--- src/rtl/cache_pkg.sv ---
// cache_pkg: shared sizes, state encoding and index types for the cache refill path.
package cache_pkg;
  localparam int WAY_NUM    = 4;
  localparam int INDEX_W    = 10;
  localparam int BEAT_W     = 32;
  localparam int BEATS      = 128 / BEAT_W;
  localparam int DOMAIN_NUM = 2;
  localparam int DOM_W      = $clog2(DOMAIN_NUM);
  localparam int WAY_W      = $clog2(WAY_NUM);
  localparam int TAG_W      = 32 - INDEX_W - 4;
  typedef logic [WAY_W-1:0] way_idx_t;
  typedef logic [DOM_W-1:0] dom_t;
  typedef logic [127:0] cache_data_type;
  typedef enum logic [2:0] {IDLE, SELECT, WB_REQ, FILL_REQ, FILL, COMMIT} refill_state_e;
endpackage

--- src/rtl/cache_victim_sel.sv ---
// cache_victim_sel: picks the lowest invalid allowed way, else the next allowed way after a round-robin pointer.
// With DAWG_PARTITION_EN each domain owns a pointer; otherwise a single pointer is shared by all domains.
module cache_victim_sel
  import cache_pkg::*;
(
  input  logic               clk,
  input  logic               rst,
  input  logic [WAY_NUM-1:0] valid,
  input  logic [WAY_NUM-1:0] allowed,
  input  dom_t               domain,
  input  logic               advance,
  output way_idx_t           victim,
  output logic               none
);
  way_idx_t [DOMAIN_NUM-1:0] rr_q, rr_d;
  way_idx_t inv_way, rr_way, cand;
  logic inv_hit;
  dom_t sel;
`ifdef DAWG_PARTITION_EN
  assign sel = domain;
`else
  logic unused_dom;
  assign sel = '0;
  assign unused_dom = ^domain;
`endif
  always_comb begin
    inv_hit = 1'b0;
    inv_way = '0;
    rr_way = rr_q[sel];
    cand = '0;
    for (int i = WAY_NUM - 1; i >= 0; i--) begin
      if (allowed[i] && !valid[i]) begin
        inv_hit = 1'b1;
        inv_way = way_idx_t'(i);
      end
    end
    // Offset WAY_NUM wraps to the pointer itself, so a lone allowed way is still found.
    for (int i = WAY_NUM; i >= 1; i--) begin
      cand = rr_q[sel] + way_idx_t'(i);
      if (allowed[cand]) rr_way = cand;
    end
  end
  assign none = ~|allowed;
  assign victim = inv_hit ? inv_way : rr_way;
  always_comb begin
    rr_d = rr_q;
    if (advance && !inv_hit && !none) rr_d[sel] = rr_way;
  end
  always_ff @(posedge clk or posedge rst) begin
    if (rst) rr_q <= '0;
    else rr_q <= rr_d;
  end
endmodule

--- src/rtl/cache_refill_ctrl.sv ---
// cache_refill_ctrl: miss handler -- victim pick, dirty writeback in beats, line fill, one-cycle array write.
// Define DAWG_PARTITION_EN to restrict victims to the requesting domain's cfg_way_mask ways.
module cache_refill_ctrl
  import cache_pkg::*;
(
  input  logic                          clk,
  input  logic                          rst,
  input  logic                          miss_valid,
  output logic                          miss_ready,
  input  logic [31:0]                   miss_addr,
  input  logic [DOM_W-1:0]              miss_domain,
  input  logic [WAY_NUM-1:0]            set_valid,
  input  logic [WAY_NUM-1:0]            set_dirty,
  input  logic [TAG_W-1:0]              victim_tag,
  input  logic [127:0]                  victim_line,
  input  logic [DOMAIN_NUM*WAY_NUM-1:0] cfg_way_mask,
  output logic                          mem_req_valid,
  input  logic                          mem_req_ready,
  output logic                          mem_req_we,
  output logic [31:0]                   mem_req_addr,
  output logic [BEAT_W-1:0]             mem_wdata,
  input  logic                          mem_rvalid,
  input  logic [BEAT_W-1:0]             mem_rdata,
  output logic                          data_we,
  output logic [INDEX_W-1:0]            data_index,
  output logic [WAY_W-1:0]              data_way,
  output logic [127:0]                  data_wline,
  output logic                          done_valid,
  output logic                          done_err
);
  refill_state_e state_q, state_d;
  logic [31:0] addr_q, addr_d;
  dom_t dom_q, dom_d;
  logic [WAY_NUM-1:0] valid_q, valid_d, dirty_q, dirty_d, allowed;
  way_idx_t way_q, way_d, victim;
  logic [1:0] beat_q, beat_d;
  logic [TAG_W-1:0] tag_q, tag_d;
  cache_data_type wb_q, wb_d, line_q, line_d;
  logic none, select;
`ifdef DAWG_PARTITION_EN
  assign allowed = cfg_way_mask[{dom_q, 2'b00} +: WAY_NUM];
`else
  logic unused_cfg;
  assign allowed = '1;
  assign unused_cfg = ^cfg_way_mask;
`endif
  assign select = state_q == SELECT;
  cache_victim_sel u_sel (
    .clk(clk),
    .rst(rst),
    .valid(valid_q),
    .allowed(allowed),
    .domain(dom_q),
    .advance(select),
    .victim(victim),
    .none(none)
  );
  assign data_index = addr_q[INDEX_W+3:4];
  assign data_way = way_q;
  assign data_wline = line_q;
  always_comb begin
    state_d = state_q;
    addr_d = addr_q;
    dom_d = dom_q;
    valid_d = valid_q;
    dirty_d = dirty_q;
    way_d = way_q;
    beat_d = beat_q;
    tag_d = tag_q;
    wb_d = wb_q;
    line_d = line_q;
    miss_ready = 1'b0;
    mem_req_valid = 1'b0;
    mem_req_we = 1'b0;
    mem_req_addr = addr_q;
    mem_wdata = wb_q[{beat_q, 5'd0} +: BEAT_W];
    data_we = 1'b0;
    done_valid = 1'b0;
    done_err = 1'b0;
    case (state_q)
      IDLE: begin
        miss_ready = 1'b1;
        if (miss_valid) begin
          state_d = SELECT;
          addr_d = miss_addr;
          dom_d = miss_domain;
          valid_d = set_valid;
          dirty_d = set_dirty;
        end
      end
      SELECT: begin
        way_d = victim;
        beat_d = '0;
        wb_d = victim_line;
        tag_d = victim_tag;
        done_valid = none;
        done_err = none;
        state_d = none ? IDLE : (dirty_q[victim] ? WB_REQ : FILL_REQ);
      end
      WB_REQ: begin
        mem_req_valid = 1'b1;
        mem_req_we = 1'b1;
        mem_req_addr = {tag_q, addr_q[INDEX_W+3:4], beat_q, 2'b00};
        if (mem_req_ready) begin
          beat_d = beat_q + 1'b1;
          if (&beat_q) state_d = FILL_REQ;
        end
      end
      FILL_REQ: begin
        mem_req_valid = 1'b1;
        if (mem_req_ready) state_d = FILL;
      end
      FILL: begin
        if (mem_rvalid) begin
          line_d[{beat_q, 5'd0} +: BEAT_W] = mem_rdata;
          beat_d = beat_q + 1'b1;
          if (&beat_q) state_d = COMMIT;
        end
      end
      COMMIT: begin
        data_we = 1'b1;
        done_valid = 1'b1;
        state_d = IDLE;
      end
      default: state_d = IDLE;
    endcase
  end
  always_ff @(posedge clk or posedge rst) begin
    if (rst) begin
      state_q <= IDLE;
      addr_q <= '0;
      dom_q <= '0;
      valid_q <= '0;
      dirty_q <= '0;
      way_q <= '0;
      beat_q <= '0;
      tag_q <= '0;
      wb_q <= '0;
      line_q <= '0;
    end else begin
      state_q <= state_d;
      addr_q <= addr_d;
      dom_q <= dom_d;
      valid_q <= valid_d;
      dirty_q <= dirty_d;
      way_q <= way_d;
      beat_q <= beat_d;
      tag_q <= tag_d;
      wb_q <= wb_d;
      line_q <= line_d;
    end
  end
endmodule

--- config.mk ---
export PLATFORM = ihp-sg13g2
export DESIGN_NAME = cache_refill_ctrl
export DESIGN_NICKNAME = d
export VERILOG_FILES = /design/src/rtl/cache_pkg.sv /design/src/rtl/cache_victim_sel.sv /design/src/rtl/cache_refill_ctrl.sv
export SDC_FILE = /design/constraint.sdc
export NUM_CORES = 1
export LEC_CHECK = 0
export ABC_AREA = 1
export BUFFER_PORTS_ARGS = -buffer_cell sg13g2_buf_2
export CORE_ASPECT_RATIO = 2
export CORE_UTILIZATION = 40
export DETAILED_ROUTE_END_ITERATION = 10
export PLACE_DENSITY = 0.76
export SLEW_MARGIN = 25
export SYNTH_ARGS = -nofsm -noshare
export SYNTH_HDL_FRONTEND = slang
export SYNTH_HIERARCHICAL = 1
export SYNTH_SLANG_ARGS = --single-unit
--- constraint.sdc ---
create_clock -name clk -period 10.45 [get_ports clk]
set_input_delay 2.09 -clock clk [delete_from_list [all_inputs] [get_ports clk]]
set_output_delay 2.09 -clock clk [all_outputs]
set_load 0.005 [all_outputs]
; After elaboration in Yosys (flattened, before gate mapping)
; Cells that the tools add are included.
[totals]
register_bits = 323
in_bits = 232
output_inout_bits = 210
wordCells = 80
[classes]
n_addsub = 5
magnitude_cmp = 4
n_eq_ne = 11
n_shift = 3
mux = 37
n_reduce_logical = 10
[ops]
columns = operator, count
row1 = bitwise mux 128 bit, 1
row2 = variable shift 32 x 9 -> 128 bit (first input constant), 1
row3 = variable part select 128 x 8 -> 32 bit, 1
row4 = variable part select 32 x 9 -> 128 bit, 1
row5 = 2-to-1 mux 32 bit, 1
row6 = 2-to-1 mux 2 bit, 10
row7 = 2-to-1 mux 3 bit, 6
row8 = one-hot mux 3 bit (5 select lines), 1
row9 = 2-to-1 mux 1 bit, 13
row10 = < comparator 2 x 3 -> 1 bit (second input constant), 4
row11 = inequality test 2 bit (second input constant), 6
row12 = negation 7 -> 9 bit, 1
row13 = binary-select mux 1 bit (select 2 bit), 4
row14 = equality test 3 x 2 -> 1 bit (second input constant), 2
row15 = equality test 3 bit (second input constant), 2
row16 = one-hot mux 2 bit (3 select lines), 1
row17 = AND reduction 2 bit, 3
row18 = AND reduction 6 bit, 1
row19 = adder 2 x 1 -> 2 bit (second input constant), 2
row20 = adder 2 bit (second input constant), 2
row21 = equality test 3 x 1 -> 1 bit (second input constant), 1
row22 = logical NOT 3 bit, 1
row23 = AND reduction 3 bit, 1
row24 = nonzero test 3 bit, 1
row25 = 3 further kinds, 3

; Depth between registers and ports, before layout
; Gate-level depths: netlist of run 1.
[depth]
word_depth = 11
mapped_depth = 18

; By module
; Netlist of run 1, hierarchy kept.
[modules_own_cells]
columns = mod, instances, cells_each, area_each_um2, seq_area_each_um2
row1 = cache_refill_ctrl, 1, 1094, 24911.1, 15774.4
row2 = cache_victim_sel, 1, 62, 655.0, 98.0

; Least setup slack after synthesis of run 1
; Ideal clock, no wire load.
[synth_timing]
path_type = reg-to-output
start = reg state_q[1]
end = out mem_req_addr[14]
arrival_ns = 0.777
t_required_ns = 8.360
slack_ns = 7.583
stages_incl_launch_ff = 6
path_buffers = 2
path_cell_list = dfrbpq_1 -> buf_16 -> inv_8 -> nor3_2 -> buf_2 -> mux2_1
[synth_between]
elab_chain_len = 2
[synth_lines]
columns = item, line_no
row1 = "start, declared", cache_refill_ctrl.sv:31  ; refill_state_e state_q, state_d;
row2 = "start signal, assigned", cache_refill_ctrl.sv:141  ; state_q <= state_d;
row3 = equality test 3 x 2 -> 1 bit, cache_refill_ctrl.sv:80  ; case (state_q)
row4 = 2-to-1 mux 32 bit, cache_refill_ctrl.sv:80
row5 = "end, declared", cache_refill_ctrl.sv:20  ; output logic [31:0] mem_req_addr,
; Every way passes these cells.

; Final worst setup path of run 1
[layout_timing]
start = reg beat_q[1]
end = out mem_wdata[18]
[layout_between]
elab_chain_len = 1
[layout_lines]
columns = item, line_no
row1 = "start, declared", cache_refill_ctrl.sv:36  ; logic [1:0] beat_q, beat_d;
row2 = "start signal, assigned", cache_refill_ctrl.sv:147  ; beat_q <= beat_d;
row3 = variable part select 128 x 8 -> 32 bit, cache_refill_ctrl.sv:76  ; mem_wdata = wb_q[{beat_q, 5'd0} +: BEAT_W];
row4 = "end, declared", cache_refill_ctrl.sv:21  ; output logic [BEAT_W-1:0] mem_wdata,
; Every way passes these cells.

==> results by group, run 1 <==
Timing
  • Final Skew: 0.00989 ns
  • Worst-Margin Slew: 0.409 ns
  • Max Fclk: 238 MHz
  • TNS Setup: 0 ns
  • Slew HR: 0.837
  • Final Hold Viols: 0
  • Hold Slack: 0.286 ns
  • Crit share post-route: 0.403
  • Max-fanout violation count: 0
  • Min cycle time layout: 4.21 ns
  • Endpoints failing setup: 0
  • RSZ-0062 raised after global routing: false
  • Max Transition Viols Final: 0

Setup path
  • Crit path required time: 8.36 ns
  • Crit path top cell by count: buf_1
  • RR Endpoint: wb_q[52]
  • Worst Path Arrival: 2.12 ns
  • Worst path cell trace: nor2_1 -> buf_1 -> buf_1 -> buf_1 -> buf_1 -> a22oi_1 -> nand2_1 -> buf_2
  • Worst Path Max Fanout: 8
  • RR Startpoint: state_q[1]
  • Max stage delay cell, worst path: buf_1
  • R2r setup slk: 8.06 ns
  • Max stage delay on crit path: 0.29 ns
  • Startpoint types: register
  • Critical Path End Type: primary output
  • Worst r2r path cells: 9
  • WS Path Type: register to primary output

Power and ir drop
  • Peak supply drop: 1.58 mV
  • Internal power: 3.98 mW
  • Switching portion of total power: 0.226
  • NetSw: 1.16 mW
  • Power density over the cells: 163 nW/um^2
  • Sequential Power Share: 0.522
  • Logic pwr share: 0.248
  • Clock Power Share: 0.230
  • Leakage: 2250 nW

Placement
  • Inst Count DP: 1649
  • # port buffers: 431
  • Post-DP HPWL: 47100 um
  • GPL Wtd Cong: 0.633

Detailed routing
  • Metal3 WL: 26200 um
  • Drt first pass iters: 4
  • WL Metal2: 30700 um
  • Initial drt markers: 619
  • Post-route ant nets: 0
  • Drt via density: 6.11
  • Metal4 routed WL: 1180 um
  • Final WL: 58100 um
  • DRC: 0
  • WL per Instance: 34.0 um
  • DR vias: 10400

Yosys
  • Synthesized area: 25500 sq um
  • Avg Inst Size Synth: 22.1 sq um
  • YS warnings: 4
  • Syn Inst Count: 1154

Clocking
  • Setup Buffers After CTS: 0
  • Post-CTS Hold Buffers: 0
  • Clk pin slew, worst setup/hold paths: 0.03 ns
  • Clk buf depth: 3
  • H-tree Lvls: 3
  • Num CTS Buffers: 50
  • Clock root buffer: buf_16
  • Post-CTS Resized: 0
  • Sink Count: 323
  • Clk Latency, worst-skew pair: 0.28 ns
  • CTS tree: done

Layout
  • Syn-to-layout area delta: 24.2%
  • Nets: 1933
  • ANT cells: 0
  • Final Instance Count excl. Fillers: 1707
  • Layout cell share with drive strength beyond 1: 0.304
  • # fillers: 3347
  • Finished Core Util: 0.501

GRT
  • GRT overflow: 0
  • First-pass GRT wire length: 85300 um
  • Number of antenna violations at the first check in global routing: 0
  • GRT Util Overall: 0.0900
  • Vias in the first global route: 11000
  • Largest net degree at the start of global routing: 9

Worst hold path
  • Min-Delay Endpoint: data_wline[2]
  • Worst Hold Class: register to register
  • Hold depth: 2
  • Hold_sp: data_wline[2]

Die
  • Die height: 392 um
  • Starting Density: 0.403
  • Total die area: 83700 sq um
  • # rows: 94
  • Core area: 63300 sq um
  • # IOs: 442
  • Die width: 214 um
  • Tapcell Cnt: 0

Outcome
  • Outcome: finished, final reports clean

Run
  • Max cap viols: 0
==> layout by cell type (no fill, tap or decap), drive strengths merged <==
master	count
buf	630
dfrbpq	323
nand2	207
mux2	204
o21ai	139
a22oi	65
inv	60
nor2	26
nand3	16
tiehi	14
a21oi	6
nor2b	4
nand2b	4
nor3	4
nand3b	2
xnor2	1
xor2	1
nor4	1
==> layout make-up <==
type	count	area (sq um)	share of cell area
multi-input combinational	680	7830	0.247
sequential	323	15800	0.499
tie	14	102	0.00321
timing repair buffer	572	4930	0.156
clock buffer	58	2630	0.0830
inverter	60	359	0.0113
==> critical path, delay by kind of cell, from the launching register on <==
kind                   cells  cell delay, ns
AOI/OAI and AO/OA          1            0.11
DFF                        1            0.21
buffers and inverters      5            1.15
and+or+nand+nor            2            0.36
==> layer usage <==
metal | up-vias | share of wire | global-route usage
Metal5 | - | 0 | 0
Metal1 | 5293 | - | -
Metal2 | 4935 | 0.53 | 0.225
Metal4 | 0 | 0.020 | 0.000878
Metal3 | 194 | 0.45 | 0.141
==> power groups by stage <==
stage	logic (mW)	clock network (mW)	registers [mW]
2_1_floorplan	0.845	0	2.67
3_3_place_gp	1.25	0	2.68
5_1_grt	1.40	1.24	2.73
3_5_place_dp	1.28	0	2.70
4_1_cts	1.29	1.19	2.69
6_report	1.28	1.18	2.69
==> through the flow <==
| step | total power, mW | instance area (sq um) | setup WS, ns |
|---|---|---|---|
| 5_1_grt | 5.37 | 31700 | 5.98 |
| 6_report | 5.15 | 31700 | 6.24 |
| 2_1_floorplan | 3.51 | 25600 | 2.74 |
| 3_5_place_dp | 3.98 | 29100 | 6.50 |
| 3_3_place_gp | 3.94 | 29100 | 6.52 |
| 4_1_cts | 5.18 | 31700 | 6.17 |
==> state kept, by name, indices dropped and copies added (netlist names) <==
name and count:
data_wline 128, wb_q 128, addr_q 32, tag_q 18, dirty_q 4, valid_q 4
state_q 3, beat_q 2, data_way 2, u_sel/rr_q 2
==> how the worst max path moves through the flow <==
stage               from              to  slack, ns  cells after the start
3_3_place_gp         rst  data_wline[75]       6.52                      8
3_5_place_dp         rst  data_wline[79]       6.50                      8
5_1_grt        beat_q[1]   mem_wdata[18]       5.98                      8
6_report       beat_q[1]   mem_wdata[18]       6.24                      8
2_1_floorplan        rst       addr_q[0]       2.74                      1
4_1_cts        beat_q[1]   mem_wdata[23]       6.17                      8
No activity file was read; power rests on OpenSTA's default activity.
==> run 2, diff against run 1 <==
PLACE_DENSITY = 0.78   (was 0.76)
clock period = 3.54 ns   (was 10.45 ns; I/O delays follow)
==> run 2 against run 1 <==
Setup slack lost 5.0 ns; power rose to 3.0 times the previous value; cell count is 0.35% higher; combinational power rose to 3.0 times the previous value; core utilization is 0.083 points higher; global-route usage is 0.11 points higher; clock power grew to 3.0 times the previous value; routed wire length rose by 2.1%; critical endpoint is now mem_wdata[23]; highest routed layer unchanged.
==> results by group, run 2 (same netlist as run 1, synthesis figures left out) <==
Outcome
  • Outcome: finished, final reports clean

Power and ir drop
  • NetSw: 3.48 mW
  • Internal power: 11.8 mW
  • Peak supply drop: 4.71 mV
  • Clock Power Share: 0.229
  • Logic pwr share: 0.250
  • Sequential Power Share: 0.521
  • Leakage: 2240 nW
  • Power density over the cells: 481 nW/um^2
  • Switching portion of total power: 0.228
  • Pwr Total: 15.2 mW

Layout
  • Design Area, Final: 31700 sq um
  • # fillers: 3367
  • Nets: 1939
  • Most frequent cells in the layout: buf_2, dfrbpq_1, mux2_1
  • Layout cell share with drive strength beyond 1: 0.305
  • Final Instance Count excl. Fillers: 1713
  • Finished Core Util: 0.502
  • Commonest non-fill, non-tap cell in the layout: buf_2
  • ANT cells: 0
  • Syn-to-layout area delta: 24.4%

Worst hold path
  • Worst Hold Class: register to register

Clocking
  • Post-CTS Resized: 0
  • Clk pin slew, worst setup/hold paths: 0.02 ns
  • CTS tree: done
  • Num CTS Buffers: 50
  • Post-CTS Hold Buffers: 0
  • Clk Latency, worst-skew pair: 0.28 ns
  • Sink Count: 323
  • Setup Buffers After CTS: 0
  • H-tree Lvls: 3
  • Clk buf depth: 3
  • Clock root buffer: buf_16

Timing
  • Max Transition Viols Final: 0
  • Slew HR: 0.799
  • Crit share post-route: 0.659
  • Final Hold Viols: 0
  • Max-fanout violation count: 0
  • Max Fclk: 429 MHz
  • Worst-Margin Slew: 0.504 ns
  • Final Skew: 0.0116 ns
  • RSZ-0062 raised after global routing: false
  • Min cycle time layout: 2.33 ns
  • Endpoints failing setup: 0
  • TNS Setup: 0 ns

Detailed routing
  • Initial drt markers: 545
  • WL per Instance: 34.6 um
  • Drt via density: 6.16
  • DR vias: 10600
  • DRC: 0
  • Post-route ant nets: 0
  • Drt first pass iters: 5
  • Final WL: 59300 um

Die
  • # rows: 94
  • Starting Density: 0.403
  • # IOs: 442
  • Die height: 392 um
  • Tapcell Cnt: 0
  • Total die area: 83700 sq um
  • Die width: 214 um
  • Core area: 63300 sq um

Setup path
  • Crit path required time: 2.83 ns
  • Worst Path Max Fanout: 8
  • Worst Path Arrival: 1.62 ns
  • Startpoint types: register
  • WS Path Type: register to primary output
  • Critical Path End Type: primary output

Placement
  • GPL Wtd Cong: 0.612
  • # port buffers: 431
  • Cell Area, Placed: 29100 sq um
  • Inst Count DP: 1655
  • Post-DP HPWL: 47900 um

GRT
  • Vias in the first global route: 11000
  • GRT Util Overall: 0.0912
  • First-pass GRT wire length: 85700 um
  • Largest net degree at the start of global routing: 9
  • GRT overflow: 0
  • Number of antenna violations at the first check in global routing: 0

Run
  • Max cap viols: 0
[run 2: cell type report]
type                            instances  area [sq um]  area share
Sequential cell                       323         15800       0.499
Inverter                               60           365      0.0115
Multi-Input combinational cell        680          7830       0.247
Tie cell                               14           102     0.00320
Clock buffer                           58          2630      0.0829
Timing Repair Buffer                  578          4980       0.157
[run 2: layer usage]
layer | up-vias | GRT usage | wire (um)
Metal5 | - | 0 | 0
Metal4 | 0 | 0.00289 | 1540
Metal3 | 211 | 0.142 | 26500
Metal2 | 5040 | 0.228 | 31200
Metal1 | 5299 | - | -
[run 2: metrics by stage]
| stage | worst slack (ns) | hold WS (ns) |
|---|---|---|
| 3_5_place_dp | 1.42 | 0.281 |
| 6_report | 1.21 | 0.289 |
| 5_1_grt | 0.998 | 0.300 |
| 3_3_place_gp | 1.46 | 0.277 |
| 4_1_cts | 1.15 | 0.289 |
| 2_1_floorplan | 1.23 | 0.274 |
[run 2: worst max-delay path: stages (launching register included)]
cell,delay (ns)
dfrbpq_1,0.22
nand2_1,0.06
inv_1,0.18
buf_1,0.19
buf_1,0.20
buf_1,0.24
a22oi_1,0.11
nand2_1,0.07
buf_2,0.08
[run 2: worst paths after layout]
path / start / end / slack (ns) / cells after the start
min: data_wline[126] / data_wline[126] / 0.29 / 2
max in group asynchronous: rst / data_wline[78] / 1.82 / 6
min reg2reg: data_wline[126] / data_wline[126] / 0.29 / 2
max reg2reg: beat_q[1] / data_wline[13] / 1.60 / 6
min in group asynchronous: rst / u_sel/rr_q[1] / 0.68 / 2
max: beat_q[1] / mem_wdata[23] / 1.21 / 8
[run 2: power groups by stage]
stage          Sequential, mW  Combinational (mW)  Clock (mW)
6_report                 7.95                3.81        3.49
5_1_grt                  8.07                4.16        3.64
4_1_cts                  7.95                3.83        3.51
3_5_place_dp             7.97                3.80           0
3_3_place_gp             7.92                3.71           0
2_1_floorplan            7.79                2.49           0
==> run 3, diff against run 2 <==
clock period = 1.9 ns   (was 3.54 ns; I/O delays follow)
==> run 3 against run 2 <==
Routed wire length is 1.3% higher; via count increased by 1.2%; setup slack worse by 1.1 ns; power increased by 87%; register-to-register slack worse by 1.2 ns; sequential cell count stayed put; combinational power increased by 90%; critical path type unchanged; non-clock buffer count grew 26; die area did not move.
==> results by group, run 3 (same netlist as run 1, synthesis figures left out) <==
Power and ir drop
  • Logic pwr share: 0.254
  • Clock Power Share: 0.227
  • Pwr Total: 28.5 mW
  • Sequential Power Share: 0.519
  • Power density over the cells: 889 nW/um^2
  • Internal power: 22.0 mW
  • Switching portion of total power: 0.228
  • Leakage: 2220 nW
  • NetSw: 6.50 mW
  • Peak supply drop: 16.3 mV

Die
  • Starting Density: 0.403
  • Die width: 214 um
  • Die height: 392 um
  • # rows: 94
  • # IOs: 442
  • Core area: 63300 sq um
  • Tapcell Cnt: 0
  • Total die area: 83700 sq um

Layout
  • Layout cell share with drive strength beyond 1: 0.323
  • Finished Core Util: 0.507
  • Final Instance Count excl. Fillers: 1739
  • Commonest non-fill, non-tap cell in the layout: buf_2
  • ANT cells: 0
  • Syn-to-layout area delta: 25.9%
  • Most frequent cells in the layout: buf_2, dfrbpq_1, mux2_1
  • # fillers: 3354
  • Design Area, Final: 32100 sq um
  • Nets: 1965

Detailed routing
  • Final WL: 60000 um
  • Drt via density: 6.14
  • Drt first pass iters: 5
  • WL per Instance: 34.5 um
  • Post-route ant nets: 0
  • DR vias: 10700
  • DRC: 0
  • Initial drt markers: 734

Placement
  • Dpl ws: 0.357 ns
  • Inst Count DP: 1678
  • # port buffers: 431
  • Post-DP HPWL: 48700 um
  • GPL Wtd Cong: 0.609
  • Cell Area, Placed: 29400 sq um

Clocking
  • Clk Latency, worst-skew pair: 0.28 ns
  • CTS tree: done
  • Clk pin slew, worst setup/hold paths: 0.02 ns
  • Num CTS Buffers: 50
  • Sink Count: 323
  • H-tree Lvls: 3
  • Clk buf depth: 3
  • Clock root buffer: buf_16
  • Post-CTS Hold Buffers: 0

GRT
  • Vias in the first global route: 11100
  • Largest net degree at the start of global routing: 9
  • First-pass GRT wire length: 87200 um
  • GRT Util Overall: 0.0926
  • Number of antenna violations at the first check in global routing: 0
  • GRT overflow: 0

Timing
  • Max Transition Viols Final: 0
  • Max-fanout violation count: 0
  • Final worst slack: 0.155 ns
  • Crit share post-route: 0.919
  • Min cycle time layout: 1.75 ns
  • Hold Slack: 0.288 ns
  • Final Skew: 0.0135 ns
  • Worst-Margin Slew: 0.307 ns
  • RSZ-0062 raised after global routing: false
  • Final Hold Viols: 0
  • TNS Setup: 0 ns
  • Max Fclk: 573 MHz
  • Endpoints failing setup: 0
  • Slew HR: 0.878

Run
  • Max cap viols: 0

Setup path
  • Worst Path Arrival: 1.37 ns
  • Startpoint types: register
  • Crit path required time: 1.52 ns
  • WS Path Type: register to primary output
  • Worst Path Max Fanout: 8
  • Critical Path End Type: primary output

Outcome
  • Outcome: finished, final reports clean

Worst hold path
  • Worst Hold Class: register to register
==> run 3: cell types whose count changed in the layout (fill, tap and decap cells not counted), sizes merged <==
cell,previous run,this run
buf,636,662
==> run 3: final cells by class <==
type                            instances  area [sq um]  share of cell area
Clock buffer                           58          2630              0.0820
Inverter                               60           374              0.0116
Multi-Input combinational cell        680          7830               0.244
Sequential cell                       323         15800               0.493
Tie cell                               14           102             0.00317
Timing Repair Buffer                  604          5330               0.166
==> run 3: routing by layer <==
| metal | global-route usage | routed length (um) | vias to the layer above |
|---|---|---|---|
| Metal1 | - | - | 5350 |
| Metal2 | 0.237 | 32200 | 5113 |
| Metal3 | 0.142 | 26500 | 212 |
| Metal4 | 0.000878 | 1310 | 0 |
| Metal5 | 0 | 0 | - |
==> run 3: worst max-delay path, cell delays in order (launching register included) <==
cell      delay, ns
dfrbpq_1       0.33
inv_8          0.05
nor3_2         0.06
buf_2          0.17
buf_2          0.19
mux2_1         0.19
buf_2          0.08
==> run 3: power by group through the flow <==
stage | combinational [mW] | sequential [mW] | clock, mW
after floorplan | 4.65 | 14.5 | 0
after global placement | 7.01 | 14.8 | 0
after detailed placement | 7.20 | 14.9 | 0
after CTS | 7.26 | 14.8 | 6.50
after global routing | 7.88 | 15.1 | 6.75
final | 7.24 | 14.8 | 6.47
==> run 3: worst paths after layout <==
kind                       cells after the start               end      startpoint  slack [ns]
max in group asynchronous                      5          wb_q[43]             rst        0.90
setup / recovery                               6  mem_req_addr[14]      state_q[1]        0.15
setup reg to reg                               6   data_wline[112]      state_q[2]        0.42
hold reg to reg                                2    data_wline[25]  data_wline[25]        0.29
min in group asynchronous                      2     u_sel/rr_q[0]             rst        0.38
hold / removal                                 2    data_wline[25]  data_wline[25]        0.29
==> run 3: what timing repair did <==
| action | in CTS | in global routing |
|---|---|---|
| setup buffers | 0 | 3 |
| endpoints found under the setup margin | 0 | 19 |
| resized for setup | 0 | 5 |
